**config.mk**
```make
export PLATFORM = asap7
export DESIGN_NAME = fib_datapath
export DESIGN_NICKNAME = d
export VERILOG_FILES = /design/src/rtl/fib_datapath_pkg.sv /design/src/rtl/fib_datapath_regfile.sv /design/src/rtl/fib_datapath.sv
export SDC_FILE = /design/constraint.sdc
export NUM_CORES = 1
export LEC_CHECK = 0
export BUFFER_PORTS_ARGS = -buffer_cell BUFx2_ASAP7_75t_R
export CORE_MARGIN = 1.5
export CORE_UTILIZATION = 55
export CORNER = TC
export CTS_CLUSTER_SIZE = 12
export DETAILED_ROUTE_END_ITERATION = 16
export GPL_TIMING_DRIVEN = 0
export MAX_ROUTING_LAYER = M5
export PLACE_DENSITY = 0.85
export SETUP_SLACK_MARGIN = 10.0
export SYNTH_ARGS = -nofsm -noshare
export SYNTH_HDL_FRONTEND = slang
export SYNTH_SLANG_ARGS = --single-unit
```
**constraint.sdc**
```tcl
# times in ps, capacitances in fF
create_clock -name CLK -period 540 [get_ports CLK]
set_input_delay 108 -clock CLK [delete_from_list [all_inputs] [get_ports CLK]]
set_output_delay 108 -clock CLK [all_outputs]
set_load 5 [all_outputs]
```
**src/rtl/fib_datapath_pkg.sv**
```systemverilog
// fib_datapath_pkg: opcode encoding and register index names shared by fsm and datapath
package fib_datapath_pkg;
    localparam int OPW = 3;
    typedef enum logic [OPW-1:0] {
        OP_NOP = 3'b000,
        OP_LDN = 3'b001,
        OP_CLR = 3'b010,
        OP_INC = 3'b011,
        OP_DEC = 3'b100,
        OP_MOV = 3'b101,
        OP_ADD = 3'b110,
        OP_OUT = 3'b111
    } op_t;
    localparam logic [1:0] R_A   = 2'd0;
    localparam logic [1:0] R_B   = 2'd1;
    localparam logic [1:0] R_CNT = 2'd2;
    localparam logic [1:0] R_TMP = 2'd3;
endpackage

```
**src/rtl/fib_datapath_regfile.sv**
```systemverilog
// fib_datapath_regfile: 2**AW x WIDTH registers, two async read ports, one sync write port
//   clk/rst: clock, sync active-high reset; we/wa/wd: write port; ra/rb -> rda/rdb: read ports
module fib_datapath_regfile #(
    parameter int WIDTH = 8,
    parameter int AW    = 2
) (
    input  logic             clk,
    input  logic             rst,
    input  logic             we,
    input  logic [AW-1:0]    wa,
    input  logic [WIDTH-1:0] wd,
    input  logic [AW-1:0]    ra,
    input  logic [AW-1:0]    rb,
    output logic [WIDTH-1:0] rda,
    output logic [WIDTH-1:0] rdb
);
    logic [WIDTH-1:0] r [2**AW];

    always_ff @(posedge clk) begin
        if (rst) r <= '{default: '0};
        else if (we) r[wa] <= wd;
    end

    assign rda = r[ra];
    assign rdb = r[rb];
endmodule

```
**src/rtl/fib_datapath.sv**
```systemverilog
// fib_datapath: register file + single-op ALU executing fsm opcodes to compute F(N)
//   CLK/RST: clock, sync active-high reset; opcode/operand1(rd)/operand2(rs): fsm command
//   N_IN: loop count for LDN; ZERO_FLAG: last written value was 0; OVERFLOW: sticky carry
//   RESULT/RESULT_VALID: value captured by OUT and its one-cycle strobe
module fib_datapath
    import fib_datapath_pkg::*;
#(
    parameter int SIZE  = 4,
    parameter int WIDTH = 8
) (
    input  logic             CLK,
    input  logic             RST,
    input  logic [SIZE-2:0]  opcode,
    input  logic [SIZE-3:0]  operand1,
    input  logic [SIZE-3:0]  operand2,
    input  logic [WIDTH-1:0] N_IN,
    output logic             ZERO_FLAG,
    output logic             OVERFLOW,
    output logic [WIDTH-1:0] RESULT,
    output logic             RESULT_VALID
);
    op_t              op;
    logic [WIDTH-1:0] a, b, wd;
    logic [WIDTH:0]   sum;
    logic             we, carry;

    fib_datapath_regfile #(.WIDTH(WIDTH), .AW(SIZE-2)) u_rf (
        .clk(CLK),
        .rst(RST),
        .we (we),
        .wa (operand1),
        .wd (wd),
        .ra (operand1),
        .rb (operand2),
        .rda(a),
        .rdb(b)
    );

    assign op = op_t'(opcode);

    // INC and ADD share one adder so both produce the carry that feeds OVERFLOW
    always_comb begin
        sum   = {1'b0, a} + (op == OP_ADD ? {1'b0, b} : (WIDTH+1)'(1));
        we    = op != OP_NOP && op != OP_OUT;
        carry = (op == OP_ADD || op == OP_INC) && sum[WIDTH];
        wd    = op == OP_LDN ? N_IN :
                op == OP_CLR ? '0 :
                op == OP_DEC ? a - 1'b1 :
                op == OP_MOV ? b : sum[WIDTH-1:0];
    end

    always_ff @(posedge CLK) begin
        if (RST) begin
            ZERO_FLAG    <= 1'b0;
            OVERFLOW     <= 1'b0;
            RESULT       <= '0;
            RESULT_VALID <= 1'b0;
        end else begin
            RESULT_VALID <= op == OP_OUT;
            if (op == OP_OUT) RESULT <= a;
            if (we) ZERO_FLAG <= wd == '0;
            if (carry) OVERFLOW <= 1'b1;
        end
    end
endmodule

```
# Word level (Yosys, flattened, before mapping)
# Cells that the tools add are included.
word_totals:
  register_bits: 43
  latchBits: 0
  ram_bits: 0
  rom_bits: 0
  output_inout_bits: 11
  word_cells: 43
  n_memories: 0
op_classes:
  addsub: 2
  mul: 0
  div: 0
  magnitude_cmp: 3
  eq_ne: 8
  shifts: 0
  n_mux: 14
  bitwise: 2
  reduce_logical: 6
op_table:
  columns: ["cell", "n"]
  rows:
  - ["$mux W8", 10]
  - ["$bmux W8 S2", 2]
  - ["$bwmux W32", 1]
  - ["$demux W8 S2", 1]
  - ["$eq A3 B3 Y1 const B", 4]
  - ["$add A8 B8 Y9", 1]
  - ["$logic_not A8 Y1", 1]
  - ["$sub A8 B1 Y8 const B", 1]
  - ["$eq A3 B2 Y1 const B", 2]
  - ["$ge A3 B3 Y1 const B", 2]
  - ["$not A2 Y3", 2]
  - ["$eq A3 B1 Y1 const B", 1]
  - ["$logic_and A1 B1 Y1", 3]
  - ["$lt A3 B1 Y1 const B", 1]
  - ["$ne A3 B3 Y1 const B", 1]
  - ["$reduce_bool A3 Y1", 1]
  - ["$logic_or A1 B1 Y1", 1]

# Depth between registers and ports, before layout
# Gate-level depths: netlist of run 1.
depth:
  ltp_word: 11
  ltp_mapped: 15
  ltp_nobuf: 13

# Modules after synthesis
# A second synthesis of run 1 with hierarchy kept.
unflattened:
  cells_unflattened: 465
  area_unflattened_um2: 52.838
modules_own_cells:
  columns: ["module", "instances", "cells_per_inst", "area_each_um2", "seq_area_each_um2"]
  rows:
  - ["fib_datapath_regfile", 1, 237, 27.935, 9.331]
  - ["fib_datapath", 1, 228, 24.903, 3.208]

# Least setup slack after synthesis of run 1
# No wires, ideal clock.
synth_timing:
  path_kind: "input port to flip-flop"
  from: "in operand2[1]"
  to: "reg ZERO_FLAG"
  arrival_time_ps: 495.0
  required_time_ps: 519.5
  path_slack_ps: 24.5
  stages: 14
  path_buffers: 2
  path_cell_list: "BUFx3 > BUFx6f > NAND2x1 > OA211x2 > AO21x1 > NAND2x1 > FAx1 > OR2x2 > OA211x2 > AO21x1 > AO32x1 > NOR3x1 > AND5x1 > AO33x2"
synth_via:
  elab_chain_cells: 11
synth_lines:
  columns: ["item", "line", "rtl"]
  rows:
  - ["from (decl)", "fib_datapath.sv:15", "input logic [SIZE-3:0] operand2,"]
  - ["$not A2 Y3 (not written as such) *", "fib_datapath_regfile.sv:25", "assign rdb = r[rb];"]
  - ["$bmux W8 S2 *", "fib_datapath_regfile.sv:25", null]
  - ["$mux W8 (not written as such) * (2 in a row)", "fib_datapath_regfile.sv:25", null]
  - ["$mux W8", "fib_datapath.sv:43", "sum = {1'b0, a} + (op == OP_ADD ? {1'b0, b} : (WIDTH+1)'(1));"]
  - ["$add A8 B8 Y9", "fib_datapath.sv:43", null]
  - ["$mux W8 *", "fib_datapath.sv:49", "op == OP_MOV ? b : sum[WIDTH-1:0];"]
  - ["$mux W8 *", "fib_datapath.sv:48", "op == OP_DEC ? a - 1'b1 :"]
  - ["$mux W8 *", "fib_datapath.sv:47", "op == OP_CLR ? '0 :"]
  - ["$mux W8 *", "fib_datapath.sv:46", "wd = op == OP_LDN ? N_IN :"]
  - ["$logic_not A8 Y1 *", "fib_datapath.sv:61", "if (we) ZERO_FLAG <= wd == '0;"]
  - ["to (signal assigned)", "fib_datapath.sv:54", "ZERO_FLAG <= 1'b0;"]
  - ["to (signal assigned)", "fib_datapath.sv:61", null]
  - ["to (decl)", "fib_datapath.sv:17", "output logic ZERO_FLAG,"]
# Every way passes the cells marked *; elsewhere a longest branch is shown, timed or not. The select of a mux whose other input is x is not followed.
# A chain may end at the register's enable or synchronous reset.

# Worst setup path after layout of run 1
layout_timing:
  from: "in opcode[0]"
  to: "reg ZERO_FLAG"
layout_via:
  elab_chain_cells: 8
layout_lines:
  columns: ["item", "line", "rtl"]
  rows:
  - ["from (decl)", "fib_datapath.sv:13", "input logic [SIZE-2:0] opcode,"]
  - ["$eq A3 B3 Y1", "fib_datapath.sv:43", null]
  - ["$mux W8", "fib_datapath.sv:43", null]
  - ["$add A8 B8 Y9", "fib_datapath.sv:43", null]
  - ["$mux W8", "fib_datapath.sv:49", null]
  - ["$mux W8", "fib_datapath.sv:48", null]
  - ["$mux W8", "fib_datapath.sv:47", null]
  - ["$mux W8", "fib_datapath.sv:46", null]
  - ["$logic_not A8 Y1", "fib_datapath.sv:61", null]
# Several ways; a longest one is shown, not always the timed one.

==> results of run 1 <==
[state kept, by name, indices dropped and copies added, names as in the netlist]
name	flops
RESULT_VALID	1
ZERO_FLAG	1
RESULT	8
OVERFLOW	1
u_rf.r	32
[metrics by stage]
stage / hold slack (ps) / utilization, %
floorplan: 81.1 / -
global placement: 67.9 / 60.1
detailed placement: 67.9 / 60.1
CTS: 54.7 / 61.5
global route: 51.4 / 61.5
finish: 54.7 / 61.5
[layout make-up]
type	instances	share of cell area, %
well taps	72	3.55
plain buffers	31	4.64
multi-input cells	328	62.6
inverters	35	2.69
clock inverters	1	0.197
clock buffers	7	2.10
flip-flops and latches	43	21.2
repair buffers	24	2.96
[final timing paths]
check	endpoint	from	depth (start not counted)
setup / recovery	ZERO_FLAG	opcode[0]	13
hold / removal	RESULT_VALID	RST	2
setup reg to reg	ZERO_FLAG	u_rf.r[1]	12
hold reg to reg	OVERFLOW	OVERFLOW	2
[worst reg2reg max path: stages (launching register included)]
cell and delay [ps]:
DFFHQNx1 75, NAND2x1 13, OA211x2 41, OR2x2 30
INVx1 24, FAx1 46, OR2x2 27, OA211x2 36
AO21x1 23, AO32x1 48, NOR3x1 20, AND5x1 43
AO33x2 29
[report_power, final]
part / internal, uW / leakage (uW) / switching [uW]
Combinational: 49.1 / 0.0370 / 55.4
Sequential: 102 / 0.00962 / 6.56
Clock: 47.4 / 0.00193 / 36.1
[Yosys cell counts, types with 5 or more instances]
library cell / number
DFFHQNx1: 43
INVx1: 31
OA211x2: 64
BUFx3: 5
OAI21x1: 7
BUFx2: 22
OR3x1: 14
NAND2x1: 73
XNOR2x2: 11
AO32x1: 8
NOR2x1: 9
AND3x1: 7
AOI211x1: 7
OR2x2: 8
AO21x1: 20
AOI21x1: 6
OR4x1: 5
OA21x2: 14
AND2x2: 25
AO221x1: 7
AO211x2: 12
[cell families (layout without fill, tap and decap cells)]
kind of cell	Yosys count	count (layout)	share of synthesized area, %
buf+inv	66	98	8.04
fa+ha+maj	4	4	1.11
flops	43	43	23.3
compound gates	158	158	37.7
xor+xnor	16	16	4.82
simple gates	150	150	25.1
[layer usage]
layer	vias to the layer above	GRT usage (%)
M7	-	-
M6	0	-
M5	0	1.85
M4	27	1.89
M3	253	18.8
M2	2339	19.4
M1	1645	-
==> impl_metrics.py, run 1 <==
metrics = {
    "status": {
        "status": "complete, no violations",
    },
    "synth": {
        "ys_seq_elements": 43,
        "synth_area_um2": 53.9,
        "yosysSeqAreaShare_pct": 23.3,
        "syn-instance-count": 437,
        "ys_types": 39,
        "synthTopCellsByArea": "DFFHQNx1 23%, OA211x2 14%, NAND2x1 12%",
        "synth_ff_type": "DFFHQNx1",
        "yosysTopAreaCell": "DFFHQNx1",
        "synth_nets": 455,
        "synth_top_area_share_pct": 23.3,
        "synth_async_sr_flop_share_pct": 0,
        "syn_area_per_cell_um2": 0.123,
        "yosys_warnings": 1,
    },
    "setup_path": {
        "critPathCaptureType": "flip-flop",
        "cpMostUsedCell": "BUFx2",
        "cpPeakStageDelay_ps": 51,
        "path_cells": "BUFx2 > INVx1 > AND3x1 > BUFx2 > NAND2x1 > FAx1 > OR2x2 > OA211x2 > AO21x1 > AO32x1 > NOR3x1 > AND5x1 > AO33x2",
        "cp_max_fo": 10,
        "reg2reg_slack_ps": 73,
        "cp-start-kind": "input pin",
        "cp.required_ps": 585,
        "path_class": "input pin to flip-flop",
        "slowest_stage": "AND3x1",
        "arrival_ps": 545,
        "crit_family": "simple AND/OR/NAND/NOR gates",
        "crit_buf_inv": 3,
    },
    "timing": {
        "final.setup.tns_ps": 0,
        "slew-limit-headroom_pct": 77.2,
        "timing.fmax_mhz": 2000,
        "finalCriticalPeriod_ps": 500,
        "rsz0062_at_grt": "no",
        "skew_ps": 7.38,
        "worst_pin_slew_ps": 73.0,
        "finalHoldViolCount": 0,
        "fin_crit_sh_pct": 92.5,
        "drv_slew": 0,
        "setup_viol": 0,
        "setup_ws_ps": 40.3,
    },
    "detailed_routing": {
        "firstDrtPassIters": 4,
        "topRoutingLayerUsed": "M5",
        "m4WireLength_um": 130,
        "drt-m2-wl_um": 422,
        "drt_iter0_markers": 78,
        "via_per_inst": 7.88,
        "ant_nets": 0,
        "routedWlPerCell_um": 2.22,
        "drcViolationCount": 0,
        "postRouteWirelength_mm": 1.20,
        "routed-via-count": 4264,
        "wl_m3_um": 618,
    },
    "floorplan": {
        "rows": 36,
        "die_height_um": 12.9,
        "ios": 28,
        "coreArea_um2": 96.1,
        "dieWidth_um": 12.9,
        "initial_core_util_pct": 56.1,
        "die_area_um2": 166,
    },
    "placement": {
        "placed_cells": 533,
        "io_buffers": 24,
        "finalWeightedCongestion": 0.614,
        "hpwlAfterDp_um": 953,
        "pre_cts_slack_ps": -18.5,
        "dpl_cell_area_um2": 57.7,
    },
    "clock_network": {
        "h-tree-depth": 2,
        "cts_resized": 0,
        "clk_pin_slew_worst_paths_ps": 46,
        "cts.sinks": 43,
        "postCtsSetupBuffers": 0,
        "cts_buffers": 5,
        "clk_latency_ps": 60,
        "cts_max_path_buffers": 2,
        "cts_tree": "built",
        "cts-root-buf": "BUFx2",
        "cts_hold_buf": 0,
    },
    "finish": {
        "nets": 486,
        "seq_area_um2": 12.5,
        "fin_area_um2": 59.1,
        "final_common_cell": "NAND2x1",
        "multi_input_area_um2": 37.0,
        "antenna_cells": 0,
        "layout-drive-gt1-share_pct": 44.6,
        "fillers": 511,
        "final_cells": 541,
        "area_growth_pct": 9.66,
        "layout_common_cells": "73 x NAND2x1, 64 x OA211x2, 51 x BUFx2",
    },
    "global_routing": {
        "overflow": 0,
        "grt_max_degree": 16,
        "grt_pass1_wl_mm": 1.93,
        "grt_usage_pct": 11.4,
        "grt_pass1_vias": 3969,
    },
    "power_and_ir_drop": {
        "fin_total_pwr_uw": 297,
        "p_leak_uw": 0.0486,
        "power.density_nw_per_um2": 5020,
        "max-vdd-ir-drop_mv": 1.76,
    },
    "worst_hold_path": {
        "min_path_type": "input pin to flip-flop",
    },
    "flow_run": {
        "drv_cap": 0,
    },
}
No activity file was read; power rests on OpenSTA's default activity.
==> run 2, diff against run 1 <==
- CTS_BUF_LIST: default -> BUFx2_ASAP7_75t_R
==> run 2 against run 1 <==
Hold slack better by 0.44 ps. Sequential share of layout area is 0.25 points higher. Cell count stayed put. Wire length is 2.1% lower. Via count is 0.94% lower. Cell area is 1.2% lower. Worst setup slack better by 2.7 ps. Total power is 12% lower. Sequential power hardly changed. Count of clock-buffer cells in the layout is 2 lower. Sequential cell count stayed put. Largest power group unchanged. Critical path type unchanged.
==> impl_metrics.py, run 2 (synthesized netlist as in run 1, its figures left out) <==
metrics = {
    "status": {
        "status": "complete, no violations",
    },
    "clock_network": {
        "cts-root-buf": "BUFx2",
        "postCtsSetupBuffers": 0,
        "cts_max_path_buffers": 2,
        "cts_buffers": 5,
        "cts_tree": "built",
        "clk_pin_slew_worst_paths_ps": 43,
        "cts_hold_buf": 0,
        "h-tree-depth": 2,
        "clk_latency_ps": 60,
        "cts.sinks": 43,
        "cts_resized": 0,
    },
    "worst_hold_path": {
        "min_path_type": "input pin to flip-flop",
    },
    "power_and_ir_drop": {
        "max-vdd-ir-drop_mv": 1.39,
        "power.density_nw_per_um2": 4470,
        "p_leak_uw": 0.0473,
        "fin_total_pwr_uw": 261,
    },
    "detailed_routing": {
        "via_per_inst": 7.81,
        "drt_iter0_markers": 74,
        "routedWlPerCell_um": 2.17,
        "postRouteWirelength_mm": 1.18,
        "routed-via-count": 4224,
        "drcViolationCount": 0,
        "firstDrtPassIters": 2,
        "ant_nets": 0,
    },
    "timing": {
        "hold_ws_ps": 55.1,
        "rsz0062_at_grt": "no",
        "setup_viol": 0,
        "finalCriticalPeriod_ps": 497,
        "worst_pin_slew_ps": 73.1,
        "fin_crit_sh_pct": 92.0,
        "final.setup.tns_ps": 0,
        "finalHoldViolCount": 0,
        "slew-limit-headroom_pct": 77.1,
        "skew_ps": 7.10,
        "timing.fmax_mhz": 2010,
        "drv_slew": 0,
    },
    "flow_run": {
        "drv_cap": 0,
    },
    "global_routing": {
        "grt_max_degree": 16,
        "grt_pass1_vias": 3922,
        "grt_usage_pct": 11.2,
        "grt_pass1_wl_mm": 1.90,
        "overflow": 0,
    },
    "placement": {
        "hpwlAfterDp_um": 953,
        "finalWeightedCongestion": 0.614,
        "io_buffers": 24,
    },
    "setup_path": {
        "cp_max_fo": 10,
        "arrival_ps": 542,
        "critPathCaptureType": "flip-flop",
        "cp.required_ps": 585,
        "path_class": "input pin to flip-flop",
        "cp-start-kind": "input pin",
    },
    "finish": {
        "layout_common_cells": "73 x NAND2x1, 64 x OA211x2, 51 x BUFx2",
        "largest_register_ffs": 32,
        "top_regs": "u_rf.r (32), RESULT (8)",
        "final_common_cell": "NAND2x1",
        "fillers": 520,
        "antenna_cells": 0,
        "area_growth_pct": 8.36,
        "nets": 486,
        "regMostFlops": "u_rf.r",
        "utilization_pct": 60.8,
        "layout-drive-gt1-share_pct": 44.6,
    },
    "floorplan": {
        "die_height_um": 12.9,
        "initial_core_util_pct": 56.1,
        "rows": 36,
        "ios": 28,
        "coreArea_um2": 96.1,
        "die_area_um2": 166,
        "dieWidth_um": 12.9,
    },
}
==> run 2: cell count changes in the layout (fill, tap and decap cells not counted) <==
cell	delta
BUFx24	-2
INVx4	+2
==> run 2: area by class of cell <==
cell class	count	area, um^2	area share (%)
Multi-Input combinational cell	328	37.0	63.4
Sequential cell	43	12.5	21.5
Buffer	31	2.74	4.69
Tap cell	72	2.10	3.60
Timing Repair Buffer	24	1.75	3.00
Inverter	35	1.59	2.72
Clock buffer	5	0.365	0.624
Clock inverter	3	0.292	0.499
==> run 2: stage by stage <==
| stage | setup slack, ps | area, um^2 | cells |
|---|---|---|---|
| finish | 42.9 | 58.4 | 541 |
| global route | 34.4 | 58.4 | 541 |
| CTS | 47.9 | 58.4 | 541 |
| detailed placement | -18.5 | 57.7 | 533 |
| global placement | -15.4 | 57.7 | 533 |
| floorplan | 24.5 | 53.9 | 437 |
==> run 2: worst paths after layout <==
kind	cells past startpoint	end	slack [ps]	start
worst max-delay path	13	ZERO_FLAG	43	opcode[0]
worst min-delay path	2	RESULT_VALID	55	RST
worst max register to register	12	ZERO_FLAG	78	u_rf.r[1]
worst min register to register	2	OVERFLOW	66	OVERFLOW
==> run 2: report_power, final <==
part / switching [uW] / leakage, uW / internal, uW / total (uW)
Sequential: 6.52 / 0.00962 / 102 / 108
Combinational: 55.0 / 0.0370 / 49.1 / 104
Clock: 35.7 / 0.000699 / 12.7 / 48.4
==> run 2: critical path: stages <==
cell     delay, ps
BUFx2           19
INVx1           32
AND3x1          51
BUFx2           43
NAND2x1         19
FAx1            42
OR2x2           27
OA211x2         36
AO21x1          23
AO32x1          47
NOR3x1          20
AND5x1          43
AO33x2          29
==> run 2: metal layers <==
metal | share of wire [%] | wire [um] | track usage [%] | vias to the layer above
M7 | 0 | 0 | - | -
M6 | 0 | 0 | - | 0
M5 | 2.4 | 28 | 1.99 | 0
M4 | 11 | 134 | 1.92 | 27
M3 | 50 | 593 | 18.2 | 258
M2 | 36 | 418 | 19.4 | 2294
M1 | - | - | - | 1645
==> run 3, diff against run 2 <==
- PLACE_DENSITY: 0.85 -> 0.74
==> run 3 against run 2 <==
First-iteration DRC count is 76% higher. Combinational power is essentially flat. Total power decreased by 2.6%. Wire length grew 2.0%. Via count down 0.92%. Non-clock buffer count is the same. Fmax about the same. Die area is the same. Cell area is 0.30% lower. Worst setup slack got worse by 0.24 ps.
==> impl_metrics.py, run 3 (synthesized netlist as in run 1, its figures left out) <==
metrics = {
    "status": {
        "status": "complete, no violations",
    },
    "setup_path": {
        "arrival_ps": 540,
        "critPathCaptureType": "flip-flop",
        "cp.required_ps": 583,
        "cp-start-kind": "input pin",
        "cp_max_fo": 10,
        "path_class": "input pin to flip-flop",
    },
    "timing": {
        "worst_pin_slew_ps": 72.0,
        "rsz0062_at_grt": "no",
        "setup_viol": 0,
        "hold_ws_ps": 58.2,
        "finalCriticalPeriod_ps": 497,
        "drv_slew": 0,
        "fin_crit_sh_pct": 92.1,
        "timing.fmax_mhz": 2010,
        "final.setup.tns_ps": 0,
        "skew_ps": 4.77,
        "finalHoldViolCount": 0,
        "slew-limit-headroom_pct": 77.5,
    },
    "power_and_ir_drop": {
        "switching_power_uw": 92.6,
        "switching_share_pct": 36.4,
        "p_leak_uw": 0.0471,
        "clkPwrFrac_pct": 16.4,
        "max-vdd-ir-drop_mv": 1.33,
        "comb_power_share_pct": 41.0,
        "power.internal_uw": 162,
        "power.density_nw_per_um2": 4370,
        "seq_power_share_pct": 42.7,
    },
    "worst_hold_path": {
        "min_path_type": "input pin to flip-flop",
    },
    "detailed_routing": {
        "routedWlPerCell_um": 2.22,
        "routed-via-count": 4185,
        "via_per_inst": 7.75,
        "postRouteWirelength_mm": 1.20,
        "drcViolationCount": 0,
        "ant_nets": 0,
        "firstDrtPassIters": 4,
        "drt_iter0_markers": 130,
    },
    "global_routing": {
        "grt_max_degree": 13,
        "grt_pass1_vias": 3793,
        "grt_pass1_wl_mm": 1.88,
        "grt_usage_pct": 11.3,
        "overflow": 0,
    },
    "floorplan": {
        "die_height_um": 12.9,
        "initial_core_util_pct": 56.1,
        "die_area_um2": 166,
        "rows": 36,
        "dieWidth_um": 12.9,
        "coreArea_um2": 96.1,
        "ios": 28,
    },
    "finish": {
        "layout-drive-gt1-share_pct": 44.4,
        "layout_common_cells": "73 x NAND2x1, 64 x OA211x2, 51 x BUFx2",
        "top_regs": "u_rf.r (32), RESULT (8)",
        "antenna_cells": 0,
        "area_growth_pct": 8.03,
        "nets": 486,
        "largest_register_ffs": 32,
        "final_common_cell": "NAND2x1",
        "regMostFlops": "u_rf.r",
    },
    "clock_network": {
        "cts_resized": 0,
        "postCtsSetupBuffers": 0,
        "clk_pin_slew_worst_paths_ps": 40,
        "cts.sinks": 43,
        "cts_tree": "built",
        "cts_buffers": 5,
        "cts-root-buf": "BUFx2",
        "h-tree-depth": 2,
        "cts_max_path_buffers": 2,
        "cts_hold_buf": 0,
        "clk_latency_ps": 56,
    },
    "placement": {
        "hpwlAfterDp_um": 961,
        "io_buffers": 24,
        "finalWeightedCongestion": 0.623,
    },
    "flow_run": {
        "drv_cap": 0,
    },
}
[run 3: changes by cell type in the layout (fill, tap and decap cells not counted), sizes merged]
cell	change
INV	-1
[run 3: metal layers]
metal,vias to the layer above,share of wire [%],routed length [um],GRT usage (%)
M6,0,0,0,-
M2,2279,37,445,19.4
M7,-,0,0,-
M5,0,1.9,23,1.82
M1,1645,-,-,-
M3,237,50,601,18.5
M4,24,11,127,2.03
[run 3: critical path: stages]
cell      delay, ps
BUFx2            19
INVx1            30
AND3x1           51
BUFx2            44
NAND2x1          19
FAx1             25
INVx1            19
AOI221x1         27
AO21x1           28
AOI211x1         31
NAND3x1          25
AO21x1           27
AO32x1           45
OA211x2          35
[run 3: final timing paths]
kind | slack [ps] | to | start | depth (start not counted)
worst min-delay path | 58 | RESULT_VALID | RST | 2
worst max register to register | 83 | ZERO_FLAG | u_rf.r[1] | 12
worst min register to register | 68 | OVERFLOW | OVERFLOW | 2
worst max-delay path | 43 | u_rf.r[14] | opcode[0] | 14
[run 3: through the flow]
stage                     utilization, %  instance area, um^2  setup slack, ps  cells  power, uW
after floorplan                        -                 53.9             24.5    437        201
after CTS                           60.6                 58.2             46.0    540        254
after global routing                60.6                 58.2             27.0    540        262
after global placement              60.1                 57.7            -16.4    533        215
final                               60.6                 58.2             42.7    540        254
after detailed placement            60.1                 57.7            -18.3    533        216
[run 3: final cells by class]
type	count	area, um^2
repair buffers	24	1.75
multi-input cells	328	37.0
clock buffers	5	0.365
clock inverters	2	0.117
plain buffers	31	2.74
well taps	72	2.10
flip-flops and latches	43	12.5
inverters	35	1.59
fillers	553	37.8
[run 3: power by group through the flow]
stage | clock network [uW] | registers, uW | logic, uW
6_report | 41.6 | 108 | 104
2_1_floorplan | 0 | 112 | 89.2
3_5_place_dp | 0 | 113 | 103
5_1_grt | 44.3 | 109 | 109
4_1_cts | 42.0 | 108 | 104
3_3_place_gp | 0 | 113 | 103
